$ cat config.mk
export PLATFORM = asap7
export DESIGN_NAME = otf_convert_r4
export DESIGN_NICKNAME = d
export VERILOG_FILES = /design/src/rtl/online_r4_pkg.sv /design/src/rtl/otf_step_r4.sv /design/src/rtl/otf_convert_r4.sv
export SDC_FILE = /design/constraint.sdc
export NUM_CORES = 1
export LEC_CHECK = 0
export BUFFER_PORTS_ARGS = -buffer_cell BUFx2_ASAP7_75t_R
export CAP_MARGIN = 20
export CORE_MARGIN = 1.5
export CORE_UTILIZATION = 40
export CORNER = BC
export CTS_CLUSTER_SIZE = 8
export DETAILED_ROUTE_END_ITERATION = 10
export SETUP_SLACK_MARGIN = 30.0
export SLEW_MARGIN = 20
export SYNTH_ARGS = -nofsm -noshare
export SYNTH_HDL_FRONTEND = slang
export SYNTH_SLANG_ARGS = --single-unit
$ cat constraint.sdc
# times in ps, capacitances in fF
create_clock -name clk -period 190 [get_ports clk]
set_input_delay 9.5 -clock clk [delete_from_list [all_inputs] [get_ports clk]]
set_output_delay 9.5 -clock clk [all_outputs]
set_load 10 [all_outputs]
$ cat src/rtl/online_r4_pkg.sv
// Shared sizing, digit type and FSM encoding for the radix-4 online arithmetic blocks.
package online_r4_pkg;

    localparam int N = 7;
    localparam int C = 3;
    localparam int W = 2 * N + 1;

    typedef logic signed [C-1:0] digit_t;

    typedef enum logic [1:0] {
        IDLE = 2'd0,
        RUN  = 2'd1,
        DONE = 2'd2
    } state_t;

endpackage

$ cat src/rtl/otf_step_r4.sv
// One on-the-fly conversion step: next Q and QM (= Q-1) after appending one radix-4 digit.
module otf_step_r4 #(
    parameter int W = 15,
    parameter int C = 3
) (
    input  logic [W-1:0] q_i,
    input  logic [W-1:0] qm_i,
    input  logic [C-1:0] d_i,
    output logic [W-1:0] q_o,
    output logic [W-1:0] qm_o
);

    logic [W-1:0] d_ext;
    logic [W-1:0] q4;
    logic [W-1:0] qm4;
    logic         d_neg;
    logic         d_pos;

    assign d_ext = {{(W-C){d_i[C-1]}}, d_i};
    assign q4    = {q_i[W-3:0], 2'b00};
    assign qm4   = {qm_i[W-3:0], 2'b00};
    assign d_neg = d_i[C-1];
    assign d_pos = !d_neg && (|d_i);

    // A negative digit borrows from the lower string QM, so no carry ever ripples.
    always_comb begin
        q_o  = d_neg ? (qm4 + W'(4) + d_ext) : (q4 + d_ext);
        qm_o = d_pos ? (q4 + d_ext - W'(1)) : (qm4 + W'(3) + d_ext);
    end

endmodule

$ cat src/rtl/otf_convert_r4.sv
// Converts an MSD-first signed radix-4 digit stream into a two's-complement integer.
module otf_convert_r4 #(
    parameter int N = online_r4_pkg::N,
    parameter int C = online_r4_pkg::C
) (
    input  logic         clk,
    input  logic         reset,
    input  logic         en,
    input  logic         start,
    input  logic         di_valid,
    input  logic [C-1:0] di,
    output logic [2*N:0] q,
    output logic         q_valid,
    output logic         busy,
    output logic         err
);

    import online_r4_pkg::*;

    localparam int W  = 2 * N + 1;
    localparam int CW = $clog2(N + 1);

    state_t         state_q;
    state_t         state_d;
    logic [W-1:0]   acc_q;
    logic [W-1:0]   accm_q;
    logic [W-1:0]   acc_d;
    logic [W-1:0]   accm_d;
    logic [CW-1:0]  cnt_q;
    logic [W-1:0]   q_q;
    logic           err_q;
    logic           accept;
    logic           last_digit;
    logic           illegal_digit;

    assign accept        = (state_q == RUN) && di_valid && !start;
    assign last_digit    = (cnt_q == CW'(N - 1));
    assign illegal_digit = (di == {1'b1, {(C-1){1'b0}}});

    otf_step_r4 #(
        .W (W),
        .C (C)
    ) u_step (
        .q_i  (acc_q),
        .qm_i (accm_q),
        .d_i  (di),
        .q_o  (acc_d),
        .qm_o (accm_d)
    );

    always_ff @(posedge clk) begin
        if (reset) begin
            state_q <= IDLE;
        end else if (en) begin
            state_q <= state_d;
        end
    end

    always_comb begin
        state_d = state_q;
        case (state_q)
            IDLE: if (start) state_d = RUN;
            RUN: begin
                if (start) begin
                    state_d = RUN;
                end else if (accept && last_digit) begin
                    state_d = DONE;
                end
            end
            DONE: state_d = start ? RUN : IDLE;
            default: state_d = IDLE;
        endcase
    end

    always_comb begin
        busy    = (state_q == RUN);
        q_valid = (state_q == DONE);
    end

    always_ff @(posedge clk) begin
        if (reset) begin
            acc_q  <= '0;
            accm_q <= '1;
            cnt_q  <= '0;
            q_q    <= '0;
            err_q  <= 1'b0;
        end else if (en) begin
            if (start) begin
                acc_q  <= '0;
                accm_q <= '1;
                cnt_q  <= '0;
                q_q    <= '0;
                err_q  <= 1'b0;
            end else if (accept) begin
                acc_q  <= acc_d;
                accm_q <= accm_d;
                cnt_q  <= cnt_q + CW'(1);
                // -4 is outside the redundant digit set but still converts exactly.
                if (illegal_digit) begin
                    err_q <= 1'b1;
                end
                if (last_digit) begin
                    q_q <= acc_d;
                end
            end
        end
    end

    assign q   = q_q;
    assign err = err_q;

endmodule

==> metrics.md, run 1 <==
| Metric | Value |
|---|---|
| Post-synth cell types | 36 |
| Clk sink count | 47 |
| Die width | 13.7 µm |
| Min-delay src | start |
| Synth-to-layout area growth | 26.8% |
| Total design power | 0.785 mW |
| Max-cap violation count | 0 |
| # rows | 39 |
| DP Cell Count | 483 |
| Routability congestion estimate | 0.555 |
| Syn Nets | 367 |
| FF+latch count, synth | 47 |
| Clock root cell | BUFx4 |
| Critical Path RT | 234 ps |
| Final nets | 447 |
| Vias | 3549 |
| Status | complete, but fails checks |
| Finished Cell Area | 57.7 µm² |
| Commonest non-fill, non-tap cell in the layout | DFFHQNx1 |
| Post-Route WL | 1050 µm |
| Mapped Area | 45.5 µm² |
| Synth warn | 1 |
| Post-synthesis adder-cell area fraction | 0% |
| Hold Path End | state_q[1]$_SDFFE_PP0P_ |
| Fillers | 562 |
| First-pass GRT wire length | 1670 µm |
| Critical R2R Launch | state_q[1]$_SDFFE_PP0P_ |
| Simple-gate share of the synthesized area | 27.2% |
| Clock buffer depth | 2 |
| Core Area | 112 µm² |
| Final worst path period share | 101% |
| Dpl cell area | 52.1 µm² |
| Pre-CTS setup slack | -13.5 ps |
| Share of cells above drive strength 1 | 48.4% |
| CTS Buf Count | 5 |
| Post-DP HPWL | 775 µm |
| Largest family of logic cells by synthesized area | compound AO/OA/AOI/OAI gates |
| Final setup fails | 6 |
| Leading area contributor after synthesis | DFFHQNx1 |
| Overflow after GRT | 0 |
| Tot GR Track Use | 6.96% |
| # H-tree levels | 2 |
| IO buf count | 25 |
| Final Max Tran Viols | 0 |
| Drt pass-1 iters | 4 |
| Mean routed wirelength per cell | 2.03 µm |
| Worst R2R Path Depth | 8 |
| Post-synthesis sequential area ratio | 30.1% |
| Fin cells | 518 |
| M3 WL post-DR | 527 µm |
| M2 WL | 410 µm |
| Peak VDD IR | 0.00528 V |
| Final routed DRC violation total | 0 |
| Register-to-register setup slack | -1 ps |
| Ys flop type | DFFHQNx1 |
| Largest net degree at the start of global routing | 23 |
| Post-synthesis compound-gate area fraction | 28.3% |
| Ports | 26 |
| Yosys top cell area share | 30.1% |
| Leakage power | 44.5 nW |
| Hold path depth | 4 |
| Initial drt markers | 50 |
| Violations in the final reports | setup timing |
| Crit path max fanout | 8 |
| Critical path data arrival time | 235 ps |
| Die Ht | 13.7 µm |
| Worst setup margin | -1.10 ps |
| Commonest cells after routing, fill and taps aside | DFFHQNx1 (46), BUFx3 (42), AND2x2 (34), INVx1 (33), BUFx2 (28) |
| Worst skew pair latency | 45 ps |
| Remaining antenna violation count | 0 |
| Post-Synthesis Cells | 359 |
| Area of the multi-input gates | 28.2 µm² |
| Least-Margin Pin Slew | 62.9 ps |
| Sequential Area | 13.7 µm² |
| Diodes inserted | 0 |
| Starting density of the core | 40.6% |
| Min cycle time layout | 191 ps |
| Reg2reg end | q[13]$_SDFFE_PP0P_ |
| Vias in the first global route | 3431 |
| XOR/XNOR Fraction of Synth Area | 5.29% |
| Reg clk slew, reported paths | 23 ps |
| CTS tree | done |
| Hold WC Path Type | input pin to register |
| Die Area | 187 µm² |
| Pwr/cell area | 13600 nW/µm² |
| Vias per cell | 6.85 |
| Fmax | 5230 MHz |
| CP endpoint kind | register |
| Relative slew slack | 80.3% |
| Area contributors post-synth | DFFHQNx1 (30%), AND2x2 (7.1%), OAI22x1 (6.4%) |
| WS Path Type | register to register |
| Setup TNS | -4.32 ps |
| Async set-or-reset flop fraction in the synthesized netlist | 0% |
| Clk_skew | 3.31 ps |
| CP Launch Type | register |
| M4 WL post-DR | 88 µm |
| RSZ-0062 raised after global routing | true |
| Syn avg cell area | 0.127 µm² |
| Hold Vio Cnt, Final | 0 |
[cells in the mapped netlist (all sizes together) (8+ instances only)]
master,count
XNOR2,8
OR3,15
AO221,8
BUF,29
OAI22,20
NAND2,15
OA21,18
NOR2,12
DFFHQN,47
OAI21,10
AND3,12
INV,34
AO21,27
AND2,47
[flip-flops by register name, summed over array words and instances (netlist names)]
register	cells
state_q	2
err	1
cnt_q	3
q	15
acc_q	13
accm_q	13
[where the power goes]
group          internal, mW  switching (mW)
Clock                 0.117           0.135
Combinational        0.0746          0.0814
Sequential            0.374         0.00264
Total                 0.566           0.219
[per-layer routing]
metal	vias up	GRT usage (%)
M2	1936	15.6
M7	-	0
M3	172	14.7
M5	2	1.13
M4	25	2.22
M1	1414	-
M6	0	0
[worst max-delay path, stage by stage (launching register included)]
cell      delay [ps]
DFFHQNx1          42
INVx1              9
OR5x1             33
OR4x1             32
BUFx6f            17
NAND2x2            9
BUFx6f            17
OAI22x1           12
AND2x4            15
[cell type report]
| cell class | count | area share, % |
|---|---|---|
| sequential | 47 | 23.8 |
| clock inverter | 1 | 0.556 |
| timing repair buffer | 102 | 18.7 |
| clock buffer | 7 | 1.49 |
| multi-input combinational | 249 | 48.9 |
| tap | 78 | 3.94 |
| inverter | 34 | 2.60 |
[kinds of logic after synthesis]
kind of cell	after synthesis
buffers and inverters	63
XOR/XNOR	15
AND/OR/NAND/NOR	128
flip-flops	47
AO/OA/AOI/OAI	106
[worst max-delay path by stage]
stage | startpoint | end | cells after the start
after floorplan | state_q[1]$_SDFFE_PP0P_ | accm_q[7]$_SDFFE_PP1P_ | 8
after global placement | state_q[1]$_SDFFE_PP0P_ | q[14]$_SDFFE_PP0P_ | 7
after detailed placement | state_q[1]$_SDFFE_PP0P_ | q[12]$_SDFFE_PP0P_ | 7
after CTS | state_q[1]$_SDFFE_PP0P_ | q[12]$_SDFFE_PP0P_ | 7
after global routing | state_q[1]$_SDFFE_PP0P_ | q[12]$_SDFFE_PP0P_ | 7
final | state_q[1]$_SDFFE_PP0P_ | q[13]$_SDFFE_PP0P_ | 8
[repair_timing]
item / CTS / global route
hold buffers: 4 / 0
pin swaps: 21 / 7
gates resized for setup: 33 / 14
endpoints found under the hold margin: 14 / 0
setup buffers: 18 / 3
cloned: 2 / 0
setup endpoints to repair: 48 / 49
[per-stage QoR]
stage	hold WS, ps	utilization, %
5_1_grt	2.37	51.5
2_1_floorplan	11.5	-
6_report	1.38	51.5
3_5_place_dp	36.9	46.5
4_1_cts	0.348	50.7
3_3_place_gp	36.5	46.5
Note: power is estimated with default switching activity, not from simulation.
==> run 2: changes to the inputs <==
SLEW_MARGIN = 25   (was 20)
SYNTH_HIERARCHICAL = 1   (was not set)
SYNTH_MINIMUM_KEEP_SIZE = 0   (was not set)
==> run 2 against run 1 <==
  * The run still ends with setup timing unresolved
  * Maximum frequency fell by 14%
  * Clock skew fell by 0.32 ps
  * Sequential share of layout area rose by 0.98 points
  * First-iteration DRC count rose by 110%
  * Hold slack improved by 1.2 ps
  * Final cell count rose by 1.5%
  * Die area rose by 1.0%
  * Global-route usage fell by 0.92 points
  * Critical endpoint is now accm_q[12]$_SDFFE_PP1P_
==> metrics.md, run 2 <==
| Metric | Value |
|---|---|
| Status | complete, but fails checks |
| Violations in the final reports | setup timing |
| Least-Margin Pin Slew | 109 ps |
| Drt pass-1 iters | 6 |
| Post-Route WL | 958 µm |
| WS Path Type | register to register |
| Clock power share | 25.4% |
| First-pass GRT wire length | 1550 µm |
| Largest net degree at the start of global routing | 24 |
| CP endpoint kind | register |
| Remaining antenna violation count | 0 |
| Worst Path Buf+Inv | 1 |
| Sequential power share | 45.1% |
| Vias | 3488 |
| Critical-path cell list | INVx2 > OR3x2 > OR4x1 > AO21x2 > AO22x2 > AO21x1 > XOR2x2 > AO21x1 > AO221x1 |
| Critical R2R Launch | accm_q[0]$_SDFFE_PP1P_ |
| Die Area | 189 µm² |
| Final routed DRC violation total | 0 |
| Pre-CTS setup slack | -38.2 ps |
| Peak VDD IR | 0.00537 V |
| Clk sink count | 47 |
| Initial drt markers | 107 |
| Fmax | 4510 MHz |
| Switching Fraction | 32.0% |
| M4 usage | 0.969% |
| Setup TNS | -162 ps |
| Critical path data arrival time | 258 ps |
| Commonest cells after routing, fill and taps aside | INVx1 (62), DFFHQNx1 (46), BUFx3 (40), OR3x1 (36), AO21x1 (29) |
| Final nets | 455 |
| Max-cap violation count | 0 |
| GR Util M3 | 11.9% |
| Core Area | 113 µm² |
| Routability congestion estimate | 0.520 |
| Starting density of the core | 40.9% |
| Vias per cell | 6.63 |
| # rows | 39 |
| Mapped Area | 46.1 µm² |
| Worst setup margin | -31.5 ps |
| Gate power share | 29.5% |
| Worst R2R Path Depth | 9 |
| Int Pwr | 0.586 mW |
| Mean routed wirelength per cell | 1.82 µm |
| IO buf count | 25 |
| Post-Synthesis Cells | 394 |
| Die width | 13.7 µm |
| Synth-to-layout area growth | 20.1% |
| Most Crowded Layer GR | M2 |
| Hold WC Path Type | input pin to register |
| Pwr/cell area | 15500 nW/µm² |
| Clock root cell | BUFx4 |
| Worst skew pair latency | 44 ps |
| # H-tree levels | 2 |
| Tot GR Track Use | 6.04% |
| Ports | 26 |
| CP Launch Type | register |
| Largest register FFs | 15 |
| Clk_skew | 2.99 ps |
| M2 usage | 14.9% |
| CP dominant cell by count | AO21x1 |
| Final setup fails | 8 |
| Crit path max fanout | 4 |
| Final Max Tran Viols | 0 |
| Hold Vio Cnt, Final | 0 |
| Diodes inserted | 0 |
| Die Ht | 13.7 µm |
| Reg2reg end | accm_q[12]$_SDFFE_PP1P_ |
| Final Util | 49.2% |
| Slowest CP cell | DFFHQNx1 |
| CTS tree | done |
| Syn Nets | 402 |
| Commonest non-fill, non-tap cell in the layout | INVx1 |
| Min-delay src | di[1] |
| Critical Path RT | 227 ps |
| Share of cells above drive strength 1 | 40.8% |
| Hold path depth | 4 |
| Leakage power | 35.6 nW |
| Slowest stage delay, CP | 41 ps |
| Syn avg cell area | 0.117 µm² |
| Vias in the first global route | 3266 |
| Post-DP HPWL | 689 µm |
| Dpl cell area | 53.1 µm² |
| Worst path top cell family by delay | compound AO/OA/AOI/OAI gates |
| P_sw | 0.275 mW |
| Relative slew slack | 65.8% |
| Hold Path End | err$_SDFFE_PP0P_ |
| RSZ-0062 raised after global routing | true |
| Finished Cell Area | 55.4 µm² |
| Reg clk slew, reported paths | 22 ps |
| Final worst path period share | 117% |
| Min cycle time layout | 222 ps |
| Synth warn | 33 |
| Register-to-register setup slack | -32 ps |
| Overflow after GRT | 0 |
| CTS Buf Count | 5 |
| Clock buffer depth | 2 |
| Fillers | 618 |
| Total design power | 0.861 mW |
==> run 2: metrics by stage <==
| step | hold WS [ps] | std cells |
|---|---|---|
| after floorplan | 16.5 | 394 |
| after global placement | 35.6 | 507 |
| after detailed placement | 35.7 | 507 |
| after CTS | 1.31 | 523 |
| after global routing | 2.58 | 526 |
| final | 2.60 | 526 |
==> run 2: layer usage <==
metal / wire length [µm] / vias up
M4: 52 / 16
M2: 419 / 1881
M3: 468 / 147
M5: 16 / 0
M7: 0 / -
M1: - / 1444
M6: 0 / 0
==> run 2: area by class of cell <==
cell class	instances	area [µm²]	share of cell area [%]
flip-flops and latches	47	13.7	24.8
clock buffers	5	0.510	0.921
multi-input cells	243	28.1	50.7
well taps	78	2.27	4.11
inverters	69	3.13	5.66
clock inverters	3	0.292	0.526
repair buffers	81	7.38	13.3
==> run 2: power groups by stage <==
stage          clock [mW]  sequential, mW  combinational [mW]
6_report            0.218           0.389               0.254
5_1_grt             0.230           0.389               0.264
4_1_cts             0.223           0.389               0.248
3_5_place_dp            0           0.404               0.241
3_3_place_gp            0           0.403               0.240
2_1_floorplan           0           0.404               0.206
==> run 2: timing repair <==
| action | CTS | global route |
|---|---|---|
| endpoints found under the setup margin | 39 | 32 |
| gates resized for setup | 7 | 16 |
| cloned | 2 | 2 |
| hold buffers | 4 | 0 |
| pin swaps | 9 | 5 |
| endpoints found under the hold margin | 15 | 0 |
| setup buffers | 2 | 1 |
==> run 2: worst register-to-register path: cells and delay by family (launching register included) <==
| family | cells | stage delay (ps) |
|---|---|---|
| buf+inv | 1 | 8 |
| flops | 1 | 41 |
| simple gates | 2 | 56 |
| xor+xnor | 1 | 24 |
| compound gates | 5 | 87 |
==> run 2: worst max-delay path by stage <==
stage	from	to	slack, ps	cells past startpoint
final	accm_q[0]$_SDFFE_PP1P_	accm_q[12]$_SDFFE_PP1P_	-32	9
after global routing	accm_q[0]$_SDFFE_PP1P_	accm_q[12]$_SDFFE_PP1P_	-38	9
after CTS	accm_q[0]$_SDFFE_PP1P_	accm_q[12]$_SDFFE_PP1P_	-32	9
after detailed placement	accm_q[0]$_SDFFE_PP1P_	accm_q[11]$_SDFFE_PP1P_	-38	9
after global placement	accm_q[0]$_SDFFE_PP1P_	accm_q[11]$_SDFFE_PP1P_	-36	9
after floorplan	accm_q[0]$_SDFFE_PP1P_	accm_q[12]$_SDFFE_PP1P_	-40	9
